==> src/rtl/prog_target_lut.sv <==
// Programmable PC target / constant lookup table with registered reads,
// a hardware init sweep after reset, and a sticky write lock.
module prog_target_lut #(
   parameter int D        = 12,
   parameter int A        = 5,
   parameter int HALT_IDX = 20
) (
   input  logic         clk,
   input  logic         reset,
   input  logic         rd_en,
   input  logic [A-1:0] rd_addr,
   output logic [D-1:0] rd_target,
   output logic         rd_valid,
   input  logic         wr_valid,
   output logic         wr_ready,
   input  logic [A-1:0] wr_addr,
   input  logic [D-1:0] wr_data,
   input  logic         lock,
   output logic         locked,
   output logic         wr_err,
   output logic         init_done
);

   typedef enum logic [0:0] {INIT = 1'b0, RUN = 1'b1} state_t;

   localparam logic [A-1:0] HALT_ADDR = A'(HALT_IDX);
   localparam logic [A-1:0] LAST_ADDR = {A{1'b1}};

   state_t       state_r;
   state_t       state_nxt_s;
   logic [A-1:0] cnt_r;
   logic         locked_r;
   logic         wr_err_r;
   logic [D-1:0] rd_target_r;
   logic         rd_valid_r;
   logic [D-1:0] mem_r [2**A];

   logic         run_s;
   logic         wr_acc_s;
   logic         wr_do_s;

   assign run_s    = (state_r == RUN);
   assign wr_acc_s = wr_valid && run_s;
   assign wr_do_s  = wr_acc_s && !locked_r;

   // State register and init counter; cnt parks at the last index.
   always_ff @(posedge clk) begin
      if (reset) begin
         state_r <= INIT;
         cnt_r   <= {A{1'b0}};
      end else begin
         state_r <= state_nxt_s;
         if (state_r == INIT && cnt_r != LAST_ADDR) begin
            cnt_r <= cnt_r + {{(A-1){1'b0}}, 1'b1};
         end
      end
   end

   // Next-state: leave INIT on the edge that writes the last index.
   always_comb begin
      state_nxt_s = state_r;
      case (state_r)
         INIT: begin
            if (cnt_r == LAST_ADDR) begin
               state_nxt_s = RUN;
            end else begin
               state_nxt_s = INIT;
            end
         end
         RUN:     state_nxt_s = RUN;
         default: state_nxt_s = INIT;
      endcase
   end

   // State-decoded outputs; both follow the state flop directly.
   always_comb begin
      wr_ready  = 1'b0;
      init_done = 1'b0;
      case (state_r)
         RUN: begin
            wr_ready  = 1'b1;
            init_done = 1'b1;
         end
         default: begin
            wr_ready  = 1'b0;
            init_done = 1'b0;
         end
      endcase
   end

   // Table storage: init sweep fill, then unlocked run-time writes.
   always_ff @(posedge clk) begin
      if (reset) begin
         // contents are rebuilt by the init sweep
      end else if (state_r == INIT) begin
         mem_r[cnt_r] <= (cnt_r == HALT_ADDR) ? {D{1'b1}} : {D{1'b0}};
      end else if (wr_do_s) begin
         mem_r[wr_addr] <= wr_data;
      end
   end

   // Lock, dropped-write flag and write-first registered read port.
   always_ff @(posedge clk) begin
      if (reset) begin
         locked_r    <= 1'b0;
         wr_err_r    <= 1'b0;
         rd_target_r <= {D{1'b0}};
         rd_valid_r  <= 1'b0;
      end else begin
         if (run_s && lock) begin
            locked_r <= 1'b1;
         end
         wr_err_r <= wr_acc_s && locked_r;
         if (run_s && rd_en) begin
            rd_valid_r  <= 1'b1;
            rd_target_r <= (wr_do_s && wr_addr == rd_addr) ? wr_data : mem_r[rd_addr];
         end else begin
            rd_valid_r <= 1'b0;
         end
      end
   end

   assign rd_target = rd_target_r;
   assign rd_valid  = rd_valid_r;
   assign locked    = locked_r;
   assign wr_err    = wr_err_r;

endmodule

==> config.mk <==
export PLATFORM = asap7
export DESIGN_NAME = prog_target_lut
export DESIGN_NICKNAME = d
export VERILOG_FILES = /design/src/rtl/prog_target_lut.sv
export SDC_FILE = /design/constraint.sdc
export NUM_CORES = 1
export LEC_CHECK = 0
export ABC_AREA = 1
export BUFFER_PORTS_ARGS = -buffer_cell BUFx3_ASAP7_75t_R
export CAP_MARGIN = 5
export CORE_ASPECT_RATIO = 0.8
export CORE_MARGIN = 1.2
export CORE_UTILIZATION = 38
export CORNER = TC
export CTS_BUF_LIST = BUFx4_ASAP7_75t_R BUFx8_ASAP7_75t_R
export CTS_CLUSTER_DIAMETER = 30
export CTS_CLUSTER_SIZE = 28
export DETAILED_ROUTE_END_ITERATION = 10
export GPL_TIMING_DRIVEN = 0
export PLACE_DENSITY = 0.57
export SLEW_MARGIN = 40
export SYNTH_ARGS = -nofsm -noshare
export SYNTH_HDL_FRONTEND = slang
export SYNTH_SLANG_ARGS = --single-unit
==> constraint.sdc <==
# times in ps, capacitances in fF
create_clock -name clk -period 284 [get_ports clk]
set_input_delay 0 -clock clk [delete_from_list [all_inputs] [get_ports clk]]
set_output_delay 0 -clock clk [all_outputs]
set_load 5 [all_outputs]
==> results by group, run 1 <==
CTS
  – Root Buffer: BUFx8
  – TritonCTS clock tree: done
  – Max clock buf depth: 3
  – Clk pin slew, worst setup/hold paths: 35 ps
  – CTS Buf Count: 18
  – Clk Latency, worst-skew pair: 95 ps
  – Clk sink count: about 410
  – H-tree depth: 1

Place
  – Port Buf Inserts: 39
  – Post-DP HPWL: between 8000 and 9000 um
  – Gpl congestion: around 0.68
  – Cell Area, Placed: roughly 330 sq um

Run status
  – Run status: finished, violations left
  – Violated checks: setup timing

Floorplanning
  – Core area: 814 sq um
  – Die area: 971 sq um
  – Die W: roughly 35 um
  – Ports: 44
  – Row Count: 94
  – Initial Util: roughly 39%
  – Die height: 28.1 um

Logic synthesis
  – Mean area per synthesized cell: 0.133 sq um
  – Mapped Area: 314 sq um
  – Yosys reg bits: slightly above 400
  – YS warnings: 1
  – Synth unique cells: 31
  – Synth Flop Type: DFFHQNx1
  – Synthesized Nets: 2387
  – Post-synth ARST share: 0%
  – Post-synthesis sequential area ratio: a little under two fifths
  – Mapped Cells: 2360

Layout
  – Register Area: between 100 and 150 sq um
  – Filler cells: 3964
  – Most common cell after layout, fill and taps aside: OAI21x1
  – Antenna diodes: 0
  – Most frequent cells in the layout: 427 x OAI21x1, 405 x DFFHQNx1, 387 x AO21x1, 351 x AOI21x1, 190 x BUFx6f
  – Footprint of the multi-input gates: 173 sq um
  – Nets: 2733
  – Area Overhead vs Synth: 20.8%
  – Share of cells above drive strength 1: 28.0%
  – Final instance area: 379 sq um

Timing
  – Final Cycle Share: 124%
  – Clock Skews: 8.50 ps
  – Final hold vios: 0
  – Setup Viol. Count Final: 396
  – Slew headroom: 65.4%
  – Max Clk Rate: 2840 MHz
  – Max Slew Vio Count: 0
  – Fin worst setup slack: -67.7 ps
  – Slew @ Worst Pin: between 100 and 150 ps
  – Final min period: 352 ps
  – RSZ-0062 raised after global routing: yes
  – Setup TNS: -21146 ps

Worst setup path
  – Critical Path AT: approximately 430 ps
  – Critical path launch point type: register
  – Critical Path End Type: register
  – CP required: 361 ps
  – Crit Path Max Fanout: 7
  – Critical path class: register to register

Power and ir drop
  – Maximum VDD drop: 4.18 mV
  – Power density of the placed cells: 8990 mW/mm^2
  – Leak: 422 nW

Drt
  – Vias per inst: 8.85
  – Initial DRC Count: around 500
  – Drt total wl: approximately 12000 um
  – Final ANT Viol Nets: 0
  – Vias: about 26000
  – Routed len/inst: 4.19 um
  – Drt pass-1 iters: 4
  – Residual DRC: 0

Global route
  – First-pass GRT wire length: 16200 um
  – Largest net degree at the start of global routing: 29
  – Number of global-route vias before repair: roughly 21000
  – GRT Total Usage: 14.5%
  – Remaining Overflow, GRT: 0

Flow run
  – MaxCap Viol Count: 0

Min path
  – HP Class: primary input to register
## worst max-delay path, stage by stage, from the launching register on
cell	delay [ps]
DFFHQNx1	70
NOR2x2	31
INVx4	19
OAI21x1	19
NAND2x2	23
BUFx3	21
AND3x4	31
BUFx12f	21
BUFx12f	24
NAND2x2	21
BUFx6f	25
OAI21x1	13
## final cells by class
type                       instances  share of cell area, %
timing repair inverter             1                 0.0231
multi-input combinational       1629                   45.7
inverter                          81                  0.995
clock buffer                      19                  0.876
clock inverter                     1                 0.0999
timing repair buffer             331                   10.5
tap                              236                   1.81
buffer                           239                   8.94
sequential                       405                   31.1
## what timing repair did
action	CTS	global route
resized for setup	403	114
setup buffers	122	43
pin swaps	85	99
endpoints found under the setup margin	396	396
hold endpoints to repair	384	1
hold buffers	46	1
gates cloned	65	18
## cell usage after synthesis, types with 4 or more instances
| cell | number | share of area (%) |
|---|---|---|
| AND2x2 | 53 | 1.5 |
| AND3x1 | 47 | 1.3 |
| AO21x1 | 387 | 11 |
| AO21x2 | 21 | 0.68 |
| AOI21x1 | 351 | 13 |
| BUFx2 | 120 | 2.8 |
| BUFx3 | 69 | 1.9 |
| BUFx4f | 10 | 0.37 |
| BUFx6f | 40 | 1.9 |
| DFFHQNx1 | 405 | 38 |
| INVx1 | 75 | 1.0 |
| NAND2x1 | 172 | 4.8 |
| NAND2x2 | 19 | 0.88 |
| NAND3x1 | 19 | 0.97 |
| NAND3x2 | 4 | 0.37 |
| NOR2x1 | 113 | 3.1 |
| OA21x2 | 4 | 0.13 |
| OAI21x1 | 427 | 16 |
## registers in the layout, indices dropped and copies added, names as in the netlist
| name | count |
|---|---|
| rd_valid | 1 |
| cnt_r | 5 |
| rd_target | 12 |
| run_s | 1 |
| locked | 1 |
| wr_err | 1 |
| mem_r | 384 |
## path summary, 6_finish.rpt
check	start	endpoint	slack, ps	depth (start not counted)
setup reg to reg	run_s$_SDFF_PP0_	mem_r[20][8]$_DFFE_PP_	-68	11
hold / removal	wr_valid	wr_err$_SDFF_PP0_	4	7
hold reg to reg	mem_r[9][5]$_DFFE_PP_	mem_r[9][5]$_DFFE_PP_	51	1
setup / recovery	run_s$_SDFF_PP0_	mem_r[20][8]$_DFFE_PP_	-68	11
## kinds of logic after synthesis
family	share of synthesized area, %
AOI/OAI and AO/OA	40.5
buffers and inverters	8.48
and+or+nand+nor	13.4
DFF	37.6
## per-stage QoR
stage	total power, W	setup WS, ps	cells	utilization, %	hold WS, ps
3_5_place_dp	0.00259	-87.3	2635	40.3	19.5
6_report	0.00341	-67.7	2942	46.6	3.87
2_1_floorplan	0.00246	-32.0	2360	-	3.26
3_3_place_gp	0.00258	-86.5	2635	40.3	19.3
5_1_grt	0.00346	-73.4	2942	46.6	1.57
4_1_cts	0.00337	-57.5	2888	45.4	0.0759
## metal layers
layer	vias up	wire length, um	track usage (%)
M1	8708	-	-
M2	14653	4520	34.6
M3	2396	5220	26.0
M4	261	2270	9.15
M5	24	275	1.75
M6	2	49	0.366
M7	-	1	0
## where the power goes
| group | total, W | internal, W | switching, W |
|---|---|---|---|
| Sequential | 0.00192 | 0.00184 | 0.0000773 |
| Clock | 0.000789 | 0.000239 | 0.000550 |
| Combinational | 0.000703 | 0.000291 | 0.000411 |
Power figures use the tool's default switching activity.
==> run 2, diff against run 1 <==
- CORE_UTILIZATION: 38 -> 45
- PLACE_DENSITY: 0.57 -> 0.65
==> run 2 against run 1 <==
Fmax is 1.7% higher. Die area is 14% lower. Sequential cell count stayed put. The flow still finishes with violations (setup timing). Hold slack better by 1.5 ps. Clock skew is 0.44 ps lower.
==> results by group, run 2 (same netlist as run 1, synthesis figures left out) <==
Run status
  – Run status: finished, violations left (unchanged)
  – Violated checks: setup timing (unchanged)

Worst setup path
  – Delay of the slowest cell on the worst path: 71 ps (was 70 ps)
  – Crit path buffers/inverters: 6 (was 5)
  – Max stage delay cell, worst path: DFFHQNx1 (unchanged)
  – Crit Path Max Fanout: 7 (unchanged)
  – Critical path launch point type: register (unchanged)
  – Reg2reg start: run_s$_SDFF_PP0_ (unchanged)
  – Cell Chain, Critical Path: NOR2x2, BUFx6f, BUFx12f, NAND3x2, NAND2x2, INVx2, AND3x1, BUFx6f, BUFx12f, NAND2x2, BUFx6f, OAI21x1 (was NOR2x2, INVx4, OAI21x1, NAND2x2, BUFx3, AND3x4, BUFx12f, BUFx12f, NAND2x2, BUFx6f, OAI21x1)
  – CP required: 358 ps (was 361 ps)
  – Critical Path AT: 420 ps (was 429 ps)
  – Most frequent cell on the critical path: BUFx6f
  – CP top delay family: buffers and inverters (unchanged)
  – Critical Path End Type: register (unchanged)
  – Critical path class: register to register (unchanged)
  – CP Launch Point: run_s$_SDFF_PP0_ (unchanged)

Floorplanning
  – Die W: 31.9 um (was 34.5 um)
  – Core area: 685 sq um (was 814 sq um)
  – Die height: 26.0 um (was 28.1 um)
  – Ports: 44 (unchanged)
  – Die area: 832 sq um (was 971 sq um)
  – Row Count: 86 (was 94)
  – Initial Util: 45.9% (was 38.6%)

Drt
  – Residual DRC: 0 (unchanged)
  – Vias: 25932 (was 26044)
  – Final ANT Viol Nets: 0 (unchanged)
  – Drt pass-1 iters: 4 (unchanged)
  – Routed len/inst: 4.06 um (was 4.19 um)
  – Vias per inst: 8.99 (was 8.85)
  – Initial DRC Count: 444 (was 496)
  – Drt total wl: 11700 um (was 12300 um)

Timing
  – Setup Viol. Count Final: 396 (unchanged)
  – Max Slew Vio Count: 0 (unchanged)
  – Slew headroom: 62.7% (was 65.4%)
  – Final min period: 346 ps (was 352 ps)
  – Clock Skews: 8.06 ps (was 8.50 ps)
  – Setup TNS: -20591 ps (was -21146 ps)
  – RSZ-0062 raised after global routing: yes (unchanged)
  – Final Cycle Share: 122% (was 124%)
  – Fin worst setup slack: -61.8 ps (was -67.7 ps)
  – WHS: 5.40 ps (was 3.87 ps)
  – Slew @ Worst Pin: 119 ps (was 111 ps)
  – Final hold vios: 0 (unchanged)
  – Max Clk Rate: 2890 MHz (was 2840 MHz)

CTS
  – CTS Buf Count: 18 (unchanged)
  – Max clock buf depth: 3 (unchanged)
  – Clk pin slew, worst setup/hold paths: 34 ps (was 35 ps)
  – H-tree depth: 1 (unchanged)
  – Clk Latency, worst-skew pair: 92 ps (was 95 ps)
  – TritonCTS clock tree: done (unchanged)
  – Root Buffer: BUFx8 (unchanged)
  – Clk sink count: 405 (unchanged)

Layout
  – Most frequent cells in the layout: 427 x OAI21x1, 404 x DFFHQNx1, 386 x AO21x1, 351 x AOI21x1, 171 x BUFx6f (was 427 x OAI21x1, 405 x DFFHQNx1, 387 x AO21x1, 351 x AOI21x1, 190 x BUFx6f)
  – Area Overhead vs Synth: 19.3% (was 20.8%)
  – Nets: 2697 (was 2733)
  – Antenna diodes: 0 (unchanged)
  – Most common cell after layout, fill and taps aside: OAI21x1 (unchanged)
  – Share of cells above drive strength 1: 27.2% (was 28.0%)
  – Final std cells w/o fill: 2886 (was 2942)
  – Number of flip-flops in the largest register: 384 (unchanged)
  – Biggest register: mem_r (unchanged)

Place
  – DP Cell Count: 2615 (was 2635)
  – Post-DP HPWL: 7970 um (was 8360 um)
  – Post-Place Setup Slack: -84.1 ps (was -87.3 ps)
  – Port Buf Inserts: 39 (unchanged)
  – Gpl congestion: 0.662 (was 0.679)

Power and ir drop
  – Sw Ratio: 30.2% (was 30.4%)
  – Combinational share of power: 20.4% (was 20.6%)
  – Power density of the placed cells: 9040 mW/mm^2 (was 8990 mW/mm^2)
  – Clock share of power: 23.0% (was 23.1%)
  – Overall Power: 0.00339 W (was 0.00341 W)
  – Leak: 412 nW (was 422 nW)
  – Sequential Power Share: 56.6% (was 56.3%)
  – Int Pwr: 0.00237 W (about the same)
  – Maximum VDD drop: 4.14 mV (was 4.18 mV)
  – Net switching power: 0.00102 W (was 0.00104 W)

Min path
  – Hold Path Origin: rd_en (was wr_valid)
  – HP Class: primary input to register (unchanged)

Global route
  – Remaining Overflow, GRT: 0 (unchanged)
  – Largest net degree at the start of global routing: 29 (unchanged)
  – Number of global-route vias before repair: 21110 (was 21443)
  – First-pass GRT wire length: 15500 um (was 16200 um)
  – GRT Total Usage: 16.2% (was 14.5%)

Flow run
  – MaxCap Viol Count: 0 (unchanged)
## run 2: power by group through the flow
stage	combinational, W	clock, W	sequential [W]
after CTS	0.000667	0.000761	0.00192
after global placement	0.000586	0	0.00199
after global routing	0.000704	0.000801	0.00192
final	0.000690	0.000780	0.00192
after detailed placement	0.000592	0	0.00199
after floorplan	0.000481	0	0.00198
## run 2: routing by layer
| layer | share of wire [%] | GRT usage, % | wire, um |
|---|---|---|---|
| M2 | 34 | 37.9 | 4030 |
| M4 | 21 | 10.3 | 2470 |
| M5 | 2.2 | 2.06 | 260 |
| M3 | 42 | 29.1 | 4930 |
| M7 | 0 | 0 | 0 |
| M6 | 0.26 | 0 | 31 |
## run 2: final timing paths
check,to,slack [ps],depth (start not counted)
worst max-delay path,mem_r[5][8]$_DFFE_PP_,-62,12
worst min-delay path,rd_target[6]$_SDFFE_PP0P_,5,7
worst max register to register,mem_r[5][8]$_DFFE_PP_,-62,12
worst min register to register,mem_r[9][11]$_DFFE_PP_,51,1
## run 2: layout make-up
| class | count | area [sq um] |
|---|---|---|
| Fill cell | 3326 | 310 |
| Multi-Input combinational cell | 1629 | 174 |
| Sequential cell | 405 | 118 |
| Timing Repair Buffer | 295 | 36.8 |
| Buffer | 240 | 32.4 |
| Tap cell | 216 | 6.30 |
| Inverter | 81 | 3.78 |
| Clock buffer | 19 | 3.32 |
| Clock inverter | 1 | 0.379 |
## run 2: tightest hold or removal path: cells and delay by family
| kind | cells | cell delay (ps) |
|---|---|---|
| buffers and inverters | 3 | 48 |
| and+or+nand+nor | 2 | 41 |
| AOI/OAI and AO/OA | 2 | 24 |
## run 2: repair_timing
action | in CTS | in global routing
gates cloned | 67 | 11
pin swaps | 120 | 94
gates resized for setup | 390 | 74
hold endpoints to repair | 368 | 0
setup endpoints to repair | 396 | 396
setup buffers | 118 | 19
hold buffers | 42 | 0
## run 2: stage by stage
step	utilization, %	cell area (sq um)
CTS	53.9	369
floorplan	-	318
global route	54.8	375
global placement	47.9	328
detailed placement	47.9	328
finish	54.8	375
